==> config.mk <==
export PLATFORM = asap7
export DESIGN_NAME = vram_fill_ctrl
export DESIGN_NICKNAME = d
export VERILOG_FILES = /design/src/rtl/vram_fill_pkg.sv /design/src/rtl/vram_fill_ctrl.sv
export SDC_FILE = /design/constraint.sdc
export NUM_CORES = 1
export LEC_CHECK = 0
export BUFFER_PORTS_ARGS = -buffer_cell BUFx2_ASAP7_75t_R
export CORE_ASPECT_RATIO = 2
export CORE_MARGIN = 1.5
export CORE_UTILIZATION = 30
export CORNER = BC
export DETAILED_ROUTE_END_ITERATION = 8
export SETUP_SLACK_MARGIN = 2.0
export SYNTH_ARGS = -nofsm -noshare
export SYNTH_HDL_FRONTEND = slang
export SYNTH_SLANG_ARGS = --single-unit
==> constraint.sdc <==
# times in ps, capacitances in fF
create_clock -name clk -period 250 [get_ports clk]
set_input_delay 12.5 -clock clk [delete_from_list [all_inputs] [get_ports clk]]
set_output_delay 12.5 -clock clk [all_outputs]
set_load 5 [all_outputs]
==> src/rtl/vram_fill_pkg.sv <==
// Shared types and constants for the VRAM fill controller: FSM states,
// default MMIO addresses, fill length and CTRL register bit layout.
package vram_fill_pkg;

  typedef enum logic [1:0] {
    ST_IDLE   = 2'd0,
    ST_FILL   = 2'd1,
    ST_COMMIT = 2'd2
  } fill_state_e;

  localparam logic [31:0] DEF_VRAM_BASE   = 32'hfbad_0000;
  localparam logic [31:0] DEF_COMMIT_ADDR = 32'hfbad_f000;
  localparam logic [31:0] DEF_CTRL_ADDR   = 32'hfbad_f004;
  localparam int unsigned DEF_VRAM_BYTES  = 32'd4800;

  localparam int unsigned CTRL_START_BIT = 32'd8;
  localparam int unsigned CTRL_AUTO_BIT  = 32'd9;
  localparam int unsigned CTRL_ABORT_BIT = 32'd10;

  localparam logic [2:0] ACC_SB = 3'b000;
  localparam logic [2:0] ACC_SW = 3'b010;

  function automatic logic [31:0] status_word(input logic auto_commit, input logic busy);
    return {30'b0, auto_commit, busy};
  endfunction

endpackage

==> src/rtl/vram_fill_ctrl.sv <==
// MMIO port arbiter: passes CPU accesses through when idle and takes the port
// over to fill the back buffer with one colour, optionally committing the frame.
module vram_fill_ctrl
  import vram_fill_pkg::*;
#(
  parameter logic [31:0] VRAM_BASE   = DEF_VRAM_BASE,
  parameter int unsigned VRAM_BYTES  = DEF_VRAM_BYTES,
  parameter logic [31:0] COMMIT_ADDR = DEF_COMMIT_ADDR,
  parameter logic [31:0] CTRL_ADDR   = DEF_CTRL_ADDR
) (
  input  logic        clk,
  input  logic        rst,
  input  logic        cpu_load,
  input  logic        cpu_store,
  input  logic [2:0]  cpu_access,
  input  logic [31:0] cpu_addr,
  input  logic [31:0] cpu_data_in,
  output logic [31:0] cpu_data_out,
  output logic        cpu_stall,
  output logic        m_load,
  output logic        m_store,
  output logic [2:0]  m_access,
  output logic [31:0] m_addr,
  output logic [31:0] m_data_in,
  input  logic [31:0] m_data_out,
  output logic        fill_done
);

  localparam logic [12:0] LAST_IDX = 13'(VRAM_BYTES - 32'd1);

  fill_state_e r_state;
  fill_state_e w_next_state;
  logic [12:0] r_idx;
  logic [7:0]  r_color;
  logic        r_auto_commit;
  logic        r_fill_done;

  logic        w_is_ctrl;
  logic        w_ctrl_wr;
  logic        w_start;
  logic        w_abort;
  logic        w_busy;
  logic        w_last;
  logic        w_ctrl_rd;
  logic [31:0] w_status;

  assign w_is_ctrl = (cpu_addr == CTRL_ADDR);
  assign w_ctrl_wr = cpu_store && (cpu_access == ACC_SW) && w_is_ctrl;
  assign w_ctrl_rd = cpu_load && w_is_ctrl;
  assign w_start   = w_ctrl_wr && cpu_data_in[CTRL_START_BIT];
  assign w_abort   = w_ctrl_wr && cpu_data_in[CTRL_ABORT_BIT];
  assign w_busy    = (r_state != ST_IDLE);
  assign w_last    = (r_idx == LAST_IDX);
  assign w_status  = status_word(r_auto_commit, w_busy);
  assign fill_done = r_fill_done;

  // State register
  always_ff @(posedge clk or negedge rst) begin
    if (!rst) begin
      r_state <= ST_IDLE;
    end else begin
      r_state <= w_next_state;
    end
  end

  // Next-state logic; start beats abort in IDLE because abort is only checked while busy
  always_comb begin
    w_next_state = r_state;
    case (r_state)
      ST_IDLE: begin
        if (w_start) begin
          w_next_state = ST_FILL;
        end else begin
          w_next_state = ST_IDLE;
        end
      end
      ST_FILL: begin
        if (w_abort) begin
          w_next_state = ST_IDLE;
        end else if (w_last) begin
          w_next_state = r_auto_commit ? ST_COMMIT : ST_IDLE;
        end else begin
          w_next_state = ST_FILL;
        end
      end
      ST_COMMIT: w_next_state = ST_IDLE;
      default:   w_next_state = ST_IDLE;
    endcase
  end

  // Fill counter, latched command fields and completion pulse
  always_ff @(posedge clk or negedge rst) begin
    if (!rst) begin
      r_idx         <= 13'd0;
      r_color       <= 8'd0;
      r_auto_commit <= 1'b0;
      r_fill_done   <= 1'b0;
    end else begin
      r_fill_done <= 1'b0;
      case (r_state)
        ST_IDLE: begin
          if (w_start) begin
            r_idx         <= 13'd0;
            r_color       <= cpu_data_in[7:0];
            r_auto_commit <= cpu_data_in[CTRL_AUTO_BIT];
          end
        end
        ST_FILL: begin
          r_idx       <= r_idx + 13'd1;
          r_fill_done <= w_last && !r_auto_commit && !w_abort;
        end
        ST_COMMIT: r_fill_done <= !w_abort;
        default:   r_fill_done <= 1'b0;
      endcase
    end
  end

  // Port mux: CPU passthrough in IDLE, engine requests while busy
  always_comb begin
    m_load       = 1'b0;
    m_store      = 1'b0;
    m_access     = cpu_access;
    m_addr       = cpu_addr;
    m_data_in    = cpu_data_in;
    cpu_stall    = 1'b0;
    cpu_data_out = 32'd0;
    case (r_state)
      ST_IDLE: begin
        m_load    = cpu_load && !w_is_ctrl;
        m_store   = cpu_store && !w_is_ctrl;
        cpu_stall = 1'b0;
      end
      ST_FILL: begin
        m_store   = 1'b1;
        m_access  = ACC_SB;
        m_addr    = VRAM_BASE + {19'd0, r_idx};
        m_data_in = {24'd0, r_color};
        cpu_stall = (cpu_load || cpu_store) && !w_is_ctrl;
      end
      ST_COMMIT: begin
        m_store   = 1'b1;
        m_access  = ACC_SB;
        m_addr    = COMMIT_ADDR;
        m_data_in = 32'd0;
        cpu_stall = (cpu_load || cpu_store) && !w_is_ctrl;
      end
      default: begin
        m_load    = 1'b0;
        m_store   = 1'b0;
        cpu_stall = 1'b0;
      end
    endcase
    if (w_ctrl_rd) begin
      cpu_data_out = w_status;
    end else if (!w_busy) begin
      cpu_data_out = m_data_out;
    end else begin
      cpu_data_out = 32'd0;
    end
  end

endmodule

==> asap7_excerpts/config.mk <==
# Some lines of asap7/config.mk
# The design's config.mk overrides what is set with ?=.
export DONT_USE_CELLS          = *x1p*_ASAP7* *xp*_ASAP7*
export DONT_USE_CELLS          += SDF* ICG*
export PLACE_DENSITY ?= 0.60
export MIN_ROUTING_LAYER       ?= M2
export MIN_CLK_ROUTING_LAYER   ?= M4
export MAX_ROUTING_LAYER       ?= M7
==> asap7_excerpts/tech.lef <==
# Some lines of asap7/lef/asap7_tech_1x_201209.lef
LAYER M1
  TYPE ROUTING ;
  DIRECTION VERTICAL ;
  PITCH 0.036 ;
  WIDTH 0.018 ;
END M1
LAYER M2
  TYPE ROUTING ;
  DIRECTION HORIZONTAL ;
  WIDTH 0.018 ;
  PITCH 0.045 0.036 ;
END M2
LAYER M3
  TYPE ROUTING ;
  DIRECTION VERTICAL ;
  PITCH 0.036 ;
  WIDTH 0.018 ;
END M3
LAYER M4
  TYPE ROUTING ;
  DIRECTION HORIZONTAL ;
  PITCH 0.048 ;
  WIDTH 0.024 ;
END M4
LAYER M5
  TYPE ROUTING ;
  DIRECTION VERTICAL ;
  PITCH 0.048 ;
  WIDTH 0.024 ;
END M5
LAYER M6
  TYPE ROUTING ;
  DIRECTION HORIZONTAL ;
  PITCH 0.064 ;
  WIDTH 0.032 ;
END M6
LAYER M7
  TYPE ROUTING ;
  DIRECTION VERTICAL ;
  PITCH 0.064 ;
  WIDTH 0.032 ;
  TYPE ROUTING ;
  DIRECTION VERTICAL ;
END M7
# Some lines of asap7/lef/asap7sc7p5t_28_R_1x_220121a.lef
SITE asap7sc7p5t
  CLASS CORE ;
  SIZE 0.054 BY 0.270 ;
END asap7sc7p5t
==> asap7_excerpts/setRC.tcl <==
# Some lines of asap7/setRC.tcl
# Resistance in kohm and capacitance in fF, per um of wire. Final timing uses extracted values instead.
set_layer_rc -layer M2 -resistance 4.62311E-02 -capacitance 1.84542E-01
set_layer_rc -layer M3 -resistance 3.63251E-02 -capacitance 1.53955E-01
set_layer_rc -layer M4 -resistance 2.03083E-02 -capacitance 1.89434E-01
set_layer_rc -layer M5 -resistance 1.93005E-02 -capacitance 1.71593E-01
set_layer_rc -layer M6 -resistance 1.18619E-02 -capacitance 1.76146E-01
set_layer_rc -layer M7 -resistance 1.25311E-02 -capacitance 1.47030E-01
set_wire_rc -signal -resistance 3.23151E-02 -capacitance 1.73323E-01
set_wire_rc -clock -resistance 5.13971E-02 -capacitance 1.44549E-01
==> asap7_excerpts/cells.lib <==
/* An excerpt, not the whole library; the values are those that the flow read. Cells: for some kinds
   of gate, the type with the most instances after synthesis of the first run. It also covers part
   of the worst setup path after layout of the first run. Delay tables are given for some arcs of
   that path. Where several tables fit an arc's edges, the slowest sets its delay; tables that set
   no delay on this path are left out. Further tables are examples, with their first few index
   points only. All files have the units and conditions of the first. Other cells, attributes and
   tables are omitted. */
/* asap7/lib/NLDM/asap7sc7p5t_AO_RVT_FF_nldm_211120.lib.gz */
library (asap7sc7p5t_AO_RVT_FF_nldm_211120) {
  delay_model : table_lookup;
  capacitive_load_unit (1,ff);
  leakage_power_unit : "1pW";
  time_unit : "1ps";
  voltage_unit : "1V";
  nom_temperature : 0;
  nom_voltage : 0.77;
  operating_conditions (PVT_0P77V_0C) {
    process : 1;
    temperature : 0;
    voltage : 0.77;
  }
  lu_table_template (delay_template_7x7_x1) {
    variable_1 : input_net_transition;
    variable_2 : total_output_net_capacitance;
  }
  cell (AO21x1_ASAP7_75t_R) {
    area : 0.08748;
    leakage_power () {
      value : 82.0151;
    }
    pin (Y) {
      direction : output;
      function : "(A1 * A2) + (B)";
    }
    pin (A1) {
      direction : input;
      capacitance : 0.620008;
      rise_capacitance : 0.620008;
      fall_capacitance : 0.611597;
    }
    pin (A2) {
      direction : input;
      capacitance : 0.634173;
      rise_capacitance : 0.634173;
      fall_capacitance : 0.634001;
    }
    pin (B) {
      direction : input;
      capacitance : 0.634463;
      rise_capacitance : 0.626818;
      fall_capacitance : 0.634463;
    }
  }
  cell (AOI21x1_ASAP7_75t_R) {
    area : 0.11664;
    pin (Y) {
      direction : output;
      function : "(!A1 * !B) + (!A2 * !B)";
      timing () {
        related_pin : "B";
        timing_sense : negative_unate;
        timing_type : combinational;
        when : "(A1 * !A2)";
        cell_fall (delay_template_7x7_x1) {
          index_1 ("5, 10, 20, 40, 80, 160, 320");
          index_2 ("0.36, 0.72, 1.44, 2.88, 5.76, 11.52, 23.04");
          values ( \
            "4.49521, 5.20291, 6.55455, 9.24786, 14.3432, 24.3733, 44.3596", \
            "5.55736, 6.48864, 8.12205, 10.7903, 15.9704, 26.0171, 45.893", \
            "6.92996, 8.177, 10.2935, 13.6661, 19.081, 29.1646, 49.1058", \
            "8.7669, 10.3678, 13.1575, 17.6704, 24.6527, 35.6503, 55.5246", \
            "11.2195, 13.2521, 16.8531, 22.5878, 32.0359, 46.455, 68.7293", \
            "14.1036, 16.7391, 21.3972, 29.1406, 41.4509, 60.7632, 90.0763", \
            "16.8282, 20.3894, 26.6167, 36.9627, 53.321, 79.154, 118.192" \
          );
        }
      }
    }
    pin (A1) {
      direction : input;
      capacitance : 1.23979;
      rise_capacitance : 1.22328;
      fall_capacitance : 1.23979;
    }
    pin (A2) {
      direction : input;
      capacitance : 1.08977;
      rise_capacitance : 1.08884;
      fall_capacitance : 1.08977;
    }
    pin (B) {
      direction : input;
      capacitance : 1.24162;
      rise_capacitance : 1.24162;
      fall_capacitance : 1.23913;
    }
  }
}
/* asap7/lib/NLDM/asap7sc7p5t_INVBUF_RVT_FF_nldm_220122.lib.gz */
library (asap7sc7p5t_INVBUF_RVT_FF_nldm_211120) {
  lu_table_template (delay_template_7x7_x1) {
    variable_1 : input_net_transition;
    variable_2 : total_output_net_capacitance;
  }
  cell (BUFx2_ASAP7_75t_R) {
    area : 0.0729;
    pin (Y) {
      direction : output;
      function : "A";
      timing () {
        related_pin : "A";
        timing_sense : positive_unate;
        timing_type : combinational;
        cell_fall (delay_template_7x7_x1) {
          index_1 ("5, 10, 20, 40, 80, 160, 320");
          index_2 ("1.44, 2.88, 5.76, 11.52, 23.04, 46.08, 92.16");
          values ( \
            "13.3951, 15.6055, 19.421, 26.363, 39.8217, 66.6058, 120.096", \
            "15.033, 17.2451, 21.0313, 27.9712, 41.4448, 68.2199, 121.71", \
            "18.1586, 20.3794, 24.1683, 31.066, 44.5322, 71.325, 124.821", \
            "22.9131, 25.2633, 29.1814, 36.1697, 49.6531, 76.4239, 129.922", \
            "29.5341, 32.0679, 36.0939, 43.2757, 56.7233, 83.4518, 136.725", \
            "38.7051, 41.5085, 45.8997, 53.2235, 66.7106, 93.3994, 146.873", \
            "51.8613, 55.0698, 59.9474, 67.7138, 81.4166, 108.192, 161.789" \
          );
        }
      }
    }
    pin (A) {
      direction : input;
      capacitance : 0.577042;
      rise_capacitance : 0.577042;
      fall_capacitance : 0.576706;
    }
  }
  cell (INVx1_ASAP7_75t_R) {
    area : 0.04374;
    leakage_power () {
      value : 32.6162;
    }
    pin (Y) {
      direction : output;
      function : "!A";
    }
    pin (A) {
      direction : input;
      capacitance : 0.683716;
      rise_capacitance : 0.683678;
      fall_capacitance : 0.683716;
    }
  }
}
/* asap7/lib/NLDM/asap7sc7p5t_SIMPLE_RVT_FF_nldm_211120.lib.gz */
library (asap7sc7p5t_SIMPLE_RVT_FF_nldm_250407) {
  cell (AND2x2_ASAP7_75t_R) {
    area : 0.08748;
    cell_leakage_power : 91.3895;
    leakage_power () {
      value : 91.3895;
    }
    pin (Y) {
      direction : output;
      function : "(A * B)";
    }
    pin (A) {
      direction : input;
      capacitance : 0.565527;
      rise_capacitance : 0.565527;
      fall_capacitance : 0.554236;
    }
    pin (B) {
      direction : input;
      capacitance : 0.577011;
      rise_capacitance : 0.576139;
      fall_capacitance : 0.577011;
    }
  }
}
/* asap7/lib/NLDM/asap7sc7p5t_SEQ_RVT_FF_nldm_220123.lib */
library (asap7sc7p5t_SEQ_RVT_FF_nldm_220123) {
  power_lut_template (passive_power_template_7x1) {
    variable_1 : input_transition_time;
  }
  cell (DFFASRHQNx1_ASAP7_75t_R) {
    area : 0.37908;
    leakage_power () {
      value : 190.671;
    }
    pin (QN) {
      direction : output;
      function : "IQN";
    }
    pin (CLK) {
      direction : input;
      capacitance : 0.503152;
      rise_capacitance : 0.503152;
      fall_capacitance : 0.502958;
      internal_power () {
        when : "(!D * !RESETN * !SETN * !QN)";
        rise_power (passive_power_template_7x1) {
          index_1 ("5, 10");
          values ( \
            "0.3345, 0.32966" \
          );
        }
      }
    }
    pin (D) {
      direction : input;
      capacitance : 0.623429;
      rise_capacitance : 0.623429;
      fall_capacitance : 0.620511;
    }
    pin (RESETN) {
      direction : input;
      capacitance : 0.802909;
      rise_capacitance : 0.802909;
      fall_capacitance : 0.800303;
    }
    pin (SETN) {
      direction : input;
      capacitance : 1.16446;
      rise_capacitance : 1.16211;
      fall_capacitance : 1.16446;
    }
    ff (IQN,IQNN) {
      clear : "!SETN";
      clocked_on : "CLK";
      next_state : "!D";
      preset : "!RESETN";
    }
  }
}
# == Yosys cells after proc, flatten, opt, wreduce, memory -nomap -nowiden ==
# Cells that the tools add are included.
# op_classes
n_addsub,2
mul,0
div,0
order_cmp,0
n_eq_ne,6
shifts,0
n_mux,16
bitwise_logic,0
reduce_logical,20
# ops
op,count
one-hot mux 32 bit (2 select lines),2
2-to-1 mux 32 bit,2
equality test 32 bit (second input constant),1
adder 28 x 14 -> 29 bit (first input constant),1
one-hot mux 13 bit (2 select lines),1
adder 13 x 1 -> 13 bit (second input constant),1
equality test 13 bit (second input constant),1
2-to-1 mux 13 bit,1
logical AND 1 bit,10
2-to-1 mux 2 bit,3
one-hot mux 1 bit (2 select lines),2
one-hot mux 2 bit (2 select lines),1
AND reduction 2 bit,2
nonzero test 2 bit,2
equality test 3 x 2 -> 1 bit (second input constant),1
zero test 1 bit,3
2-to-1 mux 1 bit,3
2-to-1 mux 3 bit,1
equality test 2 x 1 -> 1 bit (second input constant),1
equality test 2 bit (second input constant),1
zero test 2 bit,1
!= test 2 bit (second input constant),1
OR reduction 2 bit,1
logical OR 1 bit,1
# totals
reg_bits,25
latchBits,0
mem_bits_rw,0
romBits,0
inputBits,103
out_inout_bits,103
wordCells,49
memories,0

# == Longest topological paths before layout ==
# Gate-level depths: netlist of the first run.
# logic_depth
depth_word,7
depth_mapped,8
mapped_depth_nobuf,6

# == Least setup slack after synthesis of the first run ==
# No wires, ideal clock.
# synth_path
path_type,reg2reg
start,reg r_idx[3]
end,reg r_idx[12]
setup_ps,14.6
t_arrival_ps,202.8
t_required_ps,235.4
slack_ps,32.6
path_stages_with_launch,7
n_path_buf,0
synth_period_minus_slack_ps,217.4
path_cell_list,DFFASRHQNx1 -> OR5x1 -> OR5x1 -> OR2x2 -> INVx2 -> AND4x1 -> AO21x2
# synth_between
elab_chain_len,2
# synth_rtl
item,line,text
from (decl),vram_fill_ctrl.sv:33,logic [12:0] r_idx;
from (signal assigned),vram_fill_ctrl.sv:109,r_idx <= r_idx + 13'd1;
adder 13 x 1 -> 13 bit,vram_fill_ctrl.sv:109,
one-hot mux 13 bit (2 select lines),vram_fill_ctrl.sv:100,case (r_state)
# Every way passes these cells.
# A chain may end at the register's enable or synchronous reset.

# == Final worst setup path of the first run ==
# layout_path
start,reg r_state[0]
end,out cpu_data_out[9]
# layout_between
elab_chain_len,3
# layout_rtl
item,line,text
from (decl),vram_fill_ctrl.sv:31,fill_state_e r_state;
from (signal assigned),vram_fill_ctrl.sv:62,r_state <= w_next_state;
nonzero test 2 bit,vram_fill_ctrl.sv:52,assign w_busy = (r_state != ST_IDLE);
2-to-1 mux 32 bit,vram_fill_ctrl.sv:155,end else if (!w_busy) begin
2-to-1 mux 32 bit,vram_fill_ctrl.sv:153,if (w_ctrl_rd) begin
to (decl),vram_fill_ctrl.sv:18,"output logic [31:0] cpu_data_out,"
# Every way passes these cells.

# == Use of the excerpt's cells after synthesis of the first run ==
# synth_cell_usage
cell_type,count,area_um2
AND2x2,84,7.348
INVx1,42,1.837
AO21x1,30,2.624
DFFASRHQNx1,25,9.477
BUFx2,18,1.312
AOI21x1,3,0.350
types not in the excerpt (28),138,14.536
all cells,340,37.485

# == Worst setup path after layout of the first run, arc by arc ==
# Loads are pin plus wire capacitance. Wire resistance can move a delay away from a plain table lookup.
# layout_path_start
path_type,reg2out
launch_clk_at_ps,41.2
# layout_arcs
cell_type,arc,edges,wire_delay_in_ps,input_slew_ps,fanout,load_cap_fF,cell_delay_ps
DFFASRHQNx1,CLK to QN,rise to fall,0.0,21.4,6,5.52,60.0
NAND2x1,A to Y,fall to rise,0.3,40.7,4,4.32,29.2
AOI21x1,B to Y,rise to fall,0.2,37.1,1,0.81,10.4
BUFx3,A to Y,fall to fall,0.1,13.3,30,20.21,24.5
AND2x2,B to Y,fall to fall,10.9,52.5,1,0.76,24.5
BUFx2,A to Y,fall to fall,0.1,7.1,1,5.26,19.0
# layout_path_end
t_arrival_ps,221.3
t_required_ps,237.5
slack_ps,16.2

==> flow_metrics.py, run 1 <==
metrics = {
    "sta": {
        "setup_violations": 0,
        "post-route-period-util_pct": 93.5,
        "layout_setup_ws_ps": 16.2,
        "rsz0062_at_grt": "no",
        "slew_headroom_pct": 70.5,
        "hold_violations": 1,
        "tightestPinTransition_ps": 94.3,
        "min_period_ps": 234,
        "slew_violations": 0,
        "fmax_mhz": 4280,
        "whs_ps": -2.01,
        "finalSetupTns_ps": 0,
        "fin_skew_ps": 2.24,
    },
    "floorplan": {
        "die_area_um2": 205,
        "initial_core_util_pct": 30.4,
        "fp.dieH_um": 18.8,
        "rows": 58,
        "die_x_um": 10.9,
        "pin_count": 206,
        "core_area_um2": 123,
    },
    "global_routing": {
        "overflow": 0,
        "grt_max_degree": 35,
        "grt_pass1_wl_mm": 2.03,
        "grt_pass1_vias": 3935,
        "track_usage_pct": 7.71,
    },
    "placed_design": {
        "io_buffer_count": 205,
        "post-place-ws_ps": 27.8,
        "place_congestion": 0.578,
        "hpwl_mm": 1.18,
    },
    "route": {
        "dr.max_layer_used": "M5",
        "drc": 0,
        "wl_m4_um": 166,
        "viasPerCell": 5.71,
        "wl_m3_um": 664,
        "vias": 3945,
        "drtAntennaViolNets": 0,
        "drt_first_pass_iters": 2,
        "drt_iter0_markers": 43,
        "wire_per_inst_um": 1.98,
        "wl_m2_um": 421,
        "postRouteWirelength_mm": 1.37,
    },
    "layout": {
        "layout_common_cells": "217 x BUFx2, 84 x AND2x2, 42 x INVx1, 30 x AO21x1",
        "synthToLayoutAreaGrowth_pct": 53.0,
        "nets": 679,
        "final_common_cell": "BUFx2",
        "diodes": 0,
        "fillers": 712,
        "drive_gt1_share_pct": 61.7,
    },
    "critical_path": {
        "endpoint_kind": "output port",
        "crit_fanout": 30,
        "worstPathArrival_ps": 221,
        "cp.required_ps": 238,
        "crit_type": "reg -> out",
        "critPathLaunchType": "flip-flop",
    },
    "clocking": {
        "numCtsBuffers": 3,
        "clockBufferDepth": 2,
        "cts_sinks": 25,
        "h-tree-depth": 1,
        "path_clk_slew_ps": 21,
        "cts_resized": 0,
        "clockRootBuffer": "BUFx4",
        "cts_tree": "done",
        "clock_latency_ps": 42,
    },
    "pwr": {
        "p_leak_nw": 35.6,
        "vdd_drop_max_uv": 2140,
        "intPower_uw": 199,
        "cellPowerDensity_nw_per_um2": 6080,
        "p_sw_uw": 150,
        "p_clk_share_pct": 24.0,
        "totalPowerFinal_uw": 349,
        "power_frac_seq_pct": 23.0,
        "p_comb_share_pct": 53.0,
        "swShare_pct": 43.0,
    },
    "outcome": {
        "status": "finished with violations",
        "violations": "hold timing",
    },
    "job": {
        "cap_violations": 0,
    },
    "synth": {
        "yosysWarnings": 1,
        "seq_area_frac_synth_pct": 25.3,
        "synthCells": 340,
        "avgSynthCellArea_um2": 0.110,
        "ys_ff_latch": 25,
        "ys_types": 34,
        "synth_area_um2": 37.5,
    },
    "hold_path": {
        "min_path_type": "in -> async",
    },
}
-- stage by stage --
step / area [um2] / cells / util [%]
CTS: 57.3 / 691 / 46.4
floorplan: 38.5 / 364 / -
global route: 57.3 / 691 / 46.4
finish: 57.3 / 691 / 46.4
global placement: 55.7 / 671 / 45.1
detailed placement: 55.7 / 671 / 45.1
-- synthesized netlist by cell type, drive strengths merged --
cell       count  area [um2]
AO221          3       0.452
AND3          24        2.10
BUF           24        2.01
AO21          36        3.24
AND5           4       0.467
INV           43        1.90
XNOR2          2       0.321
DFFASRHQN     25        9.48
NAND2         16        1.46
TIEHI          1      0.0437
AOI21          3       0.350
OR3            5       0.437
OR5            2       0.233
OR2           13        1.14
OA21           5       0.510
OAI21          5       0.583
NAND3          1       0.160
AND4           7       0.714
XOR2           1       0.160
AO32           3       0.350
OA22           1       0.146
AO22          20        2.64
NOR2           5       0.437
AND2          84        7.35
OA211          1       0.117
MAJ            3       0.394
OR4            3       0.306
-- flip-flops by register name, indices dropped and copies added (netlist names) --
| register | count |
|---|---|
| r_idx | 13 |
| r_color | 8 |
| r_state | 2 |
| fill_done | 1 |
| r_auto_commit | 1 |
-- area by class of cell --
type / instances / area [um2] / area share (%)
Tie cell: 25 / 1.09 / 1.91
Multi-Input combinational cell: 247 / 24.1 / 42.0
Sequential cell: 25 / 9.48 / 16.5
Inverter: 43 / 1.90 / 3.31
Clock inverter: 1 / 0.0875 / 0.153
Timing Repair Buffer: 231 / 17.0 / 29.7
Clock buffer: 3 / 0.306 / 0.534
Tap cell: 116 / 3.38 / 5.90
-- metal layers --
layer	vias to the layer above	global-route usage (%)
M1	1578	-
M2	1979	13.1
M3	291	16.7
M4	97	4.09
M5	0	3.67
M6	0	0
M7	-	0
-- critical path: stages, from the launching register on --
cell	delay [ps]
DFFASRHQNx1	60
NAND2x1	29
AOI21x1	10
BUFx3	25
AND2x2	25
BUFx2	19
-- final timing paths --
kind / from / end / slack, ps / depth (start not counted)
worst min register to register: r_color[0] / r_color[0] / 48 / 2
worst max-delay path: r_state[0] / cpu_data_out[9] / 16 / 5
worst max register to register: r_idx[0] / r_idx[10] / 22 / 6
worst min-delay path: rst / fill_done / -2 / 3
max in group asynchronous: rst / r_idx[7] / 225 / 3
min in group clk: cpu_data_in[10] / r_state[1] / 2 / 4
-- logic make-up (layout without fill, tap and decap cells) --
family / count (synthesis) / count (layout) / synth area share [%]
other: 1 / 25 / 0.117
XOR/XNOR: 3 / 3 / 1.28
AO/OA/AOI/OAI: 77 / 77 / 22.4
flip-flops: 25 / 25 / 25.3
adder cells (fa/ha/maj): 3 / 3 / 1.05
AND/OR/NAND/NOR: 164 / 164 / 39.5
buffers and inverters: 67 / 278 / 10.4
-- power groups by stage --
stage | Combinational [mW] | Clock [mW] | Sequential (mW)
2_1_floorplan | 0.0976 | 0 | 0.0830
3_3_place_gp | 0.181 | 0 | 0.0830
3_5_place_dp | 0.182 | 0 | 0.0830
4_1_cts | 0.186 | 0.0856 | 0.0801
5_1_grt | 0.192 | 0.0887 | 0.0801
6_report | 0.185 | 0.0835 | 0.0801
-- repair_timing --
| action | CTS | global route |
|---|---|---|
| hold buffers | 12 | 0 |
| endpoints found under the setup margin | 40 | 0 |
| setup buffers | 4 | 0 |
| endpoints found under the hold margin | 37 | 0 |
Power figures use the tool's default switching activity.
==> run 2, diff against run 1 <==
--- a/config.mk
+++ b/config.mk
@@ -13,2 +13,3 @@
 export DETAILED_ROUTE_END_ITERATION = 8
+export MAX_ROUTING_LAYER = M5
 export SETUP_SLACK_MARGIN = 2.0
==> constraint.sdc (replaced) <==
# times in ps, capacitances in fF
create_clock -name clk -period 250 [get_ports clk]
set_input_delay 37.5 -clock clk [delete_from_list [all_inputs] [get_ports clk]]
set_output_delay 37.5 -clock clk [all_outputs]
set_load 5 [all_outputs]
==> run 2 against run 1 <==
The flow finishes with violations (setup timing); combinational power increased by 15%; wire length increased by 5.0%; core utilization increased by 4.5 points; critical path depth increased by 4; clock skew increased by 0.10 ps; highest routed layer unchanged; critical endpoint is now cpu_data_out[3]; final cell count increased by 0.14%; sequential share of layout area decreased by 1.5 points; sequential power about the same.
==> flow_metrics.py, run 2 (synthesis gave the netlist of run 1 again) <==
metrics = {
    "route": {
        "postRouteWirelength_mm": 1.43,
        "wire_per_inst_um": 2.07,
        "drc": 0,
        "drt_iter0_markers": 85,
        "vias": 4006,
        "viasPerCell": 5.79,
        "drtAntennaViolNets": 0,
        "drt_first_pass_iters": 4,
    },
    "floorplan": {
        "die_area_um2": 205,
        "fp.dieH_um": 18.8,
        "initial_core_util_pct": 30.4,
        "pin_count": 206,
        "die_x_um": 10.9,
        "rows": 58,
        "core_area_um2": 123,
    },
    "global_routing": {
        "grt_pass1_vias": 4074,
        "track_usage_pct": 10.4,
        "grt_pass1_wl_mm": 2.09,
        "grt_max_degree": 35,
        "overflow": 0,
    },
    "critical_path": {
        "endpoint_kind": "output port",
        "slowest_stage": "AND5x1",
        "cp_cell_sequence": "BUFx6f > AND4x1 > AND5x1 > AND3x1 > AND3x1 > AOI21x1 > BUFx6f > AND2x4 > BUFx6f",
        "cp.required_ps": 213,
        "slowest_delay_ps": 27,
        "cp_top_family": "simple AND/OR/NAND/NOR gates",
        "cp_num_buf_inv": 3,
        "crit_path_frequent_cell": "BUFx6f",
        "crit_type": "in -> out",
        "worstPathArrival_ps": 220,
        "critPathLaunchType": "primary input",
        "r2r_setup_slack_ps": 31,
        "crit_fanout": 8,
    },
    "sta": {
        "fin_skew_ps": 2.35,
        "hold_violations": 0,
        "tightestPinTransition_ps": 89.5,
        "fmax_mhz": 3890,
        "min_period_ps": 257,
        "slew_violations": 0,
        "slew_headroom_pct": 72.0,
        "layout_setup_ws_ps": -7.16,
        "post-route-period-util_pct": 103,
        "rsz0062_at_grt": "yes",
        "setup_violations": 31,
    },
    "placed_design": {
        "io_buffer_count": 205,
        "post-place-ws_ps": -10.1,
        "hpwl_mm": 1.19,
        "place_congestion": 0.641,
        "dpl-instance-area_um2": 56.9,
    },
    "hold_path": {
        "min_path_type": "in -> async",
    },
    "layout": {
        "drive_gt1_share_pct": 62.0,
        "nets": 680,
        "final_common_cell": "BUFx2",
        "synthToLayoutAreaGrowth_pct": 67.7,
        "layout_common_cells": "164 x BUFx2, 55 x AND2x2, 47 x BUFx6f, 42 x INVx1, 30 x AO21x1",
        "fillers": 713,
        "final_cell_area_um2": 62.9,
        "largest_register_ff_count": 13,
        "reg.largest.list": "r_idx x13, r_color x8, r_state x2",
        "diodes": 0,
        "regMostFlops": "r_idx",
    },
    "clocking": {
        "cts_tree": "done",
        "hold_buffers": 0,
        "numCtsBuffers": 3,
        "path_clk_slew_ps": 21,
        "clockRootBuffer": "BUFx4",
        "cts_sinks": 25,
        "clock_latency_ps": 42,
        "clockBufferDepth": 2,
        "h-tree-depth": 1,
    },
    "pwr": {
        "totalPowerFinal_uw": 378,
        "vdd_drop_max_uv": 2290,
        "p_leak_nw": 44.6,
        "cellPowerDensity_nw_per_um2": 6010,
    },
    "outcome": {
        "violations": "setup timing",
        "status": "finished with violations",
    },
    "job": {
        "cap_violations": 0,
    },
}
run 2: cell types whose count changed in the layout (fill, tap and decap cells not counted), sizes merged:
cell and change:
XNOR2 +1
run 2: final cells by class:
type	instances	area, um2	area share [%]
Clock buffer	3	0.306	0.487
Clock inverter	1	0.102	0.162
Inverter	43	1.90	3.01
Multi-Input combinational cell	248	26.0	41.3
Sequential cell	25	9.48	15.1
Tap cell	116	3.38	5.38
Tie cell	25	1.09	1.74
Timing Repair Buffer	231	20.6	32.8
run 2: final timing paths:
path	start	to	depth (start not counted)
hold reg to reg	r_color[7]	r_color[7]	2
max in group asynchronous	rst	r_color[7]	1
min in group clk	cpu_data_in[10]	r_state[1]	3
setup / recovery	cpu_addr[14]	cpu_data_out[3]	9
setup reg to reg	r_idx[1]	r_idx[10]	6
hold / removal	rst	r_idx[12]	1
run 2: routing by layer:
layer | share of wire [%] | up-vias | GRT usage, % | wire [um]
M7 | 0 | - | - | 0
M5 | 7.8 | 0 | 3.93 | 112
M2 | 31 | 2033 | 13.9 | 451
M1 | - | 1581 | - | -
M4 | 11 | 96 | 3.92 | 155
M3 | 50 | 296 | 17.3 | 714
M6 | 0 | 0 | - | 0
run 2: repair_timing:
item / in CTS / in global routing
setup buffers: 2 / 0
hold endpoints to repair: 0 / 0
cloned: 2 / 2
gates resized for setup: 115 / 47
pin swaps: 13 / 15
endpoints found under the setup margin: 82 / 88
run 2: power by group:
| part | switching (mW) | total [mW] | internal [mW] |
|---|---|---|---|
| Combinational | 0.103 | 0.213 | 0.110 |
| Clock | 0.0525 | 0.0850 | 0.0325 |
| Sequential | 0.000000000115 | 0.0801 | 0.0801 |
run 2: stage by stage:
| step | cells | hold slack (ps) | util, % | TNS (ps) |
|---|---|---|---|---|
| floorplan | 364 | 20.6 | - | 0 |
| global placement | 682 | 47.6 | 46.1 | -208 |
| detailed placement | 682 | 48.2 | 46.1 | -273 |
| CTS | 690 | 4.63 | 49.2 | -167 |
| global route | 692 | 3.37 | 50.9 | -334 |
| finish | 692 | 2.93 | 50.9 | -123 |
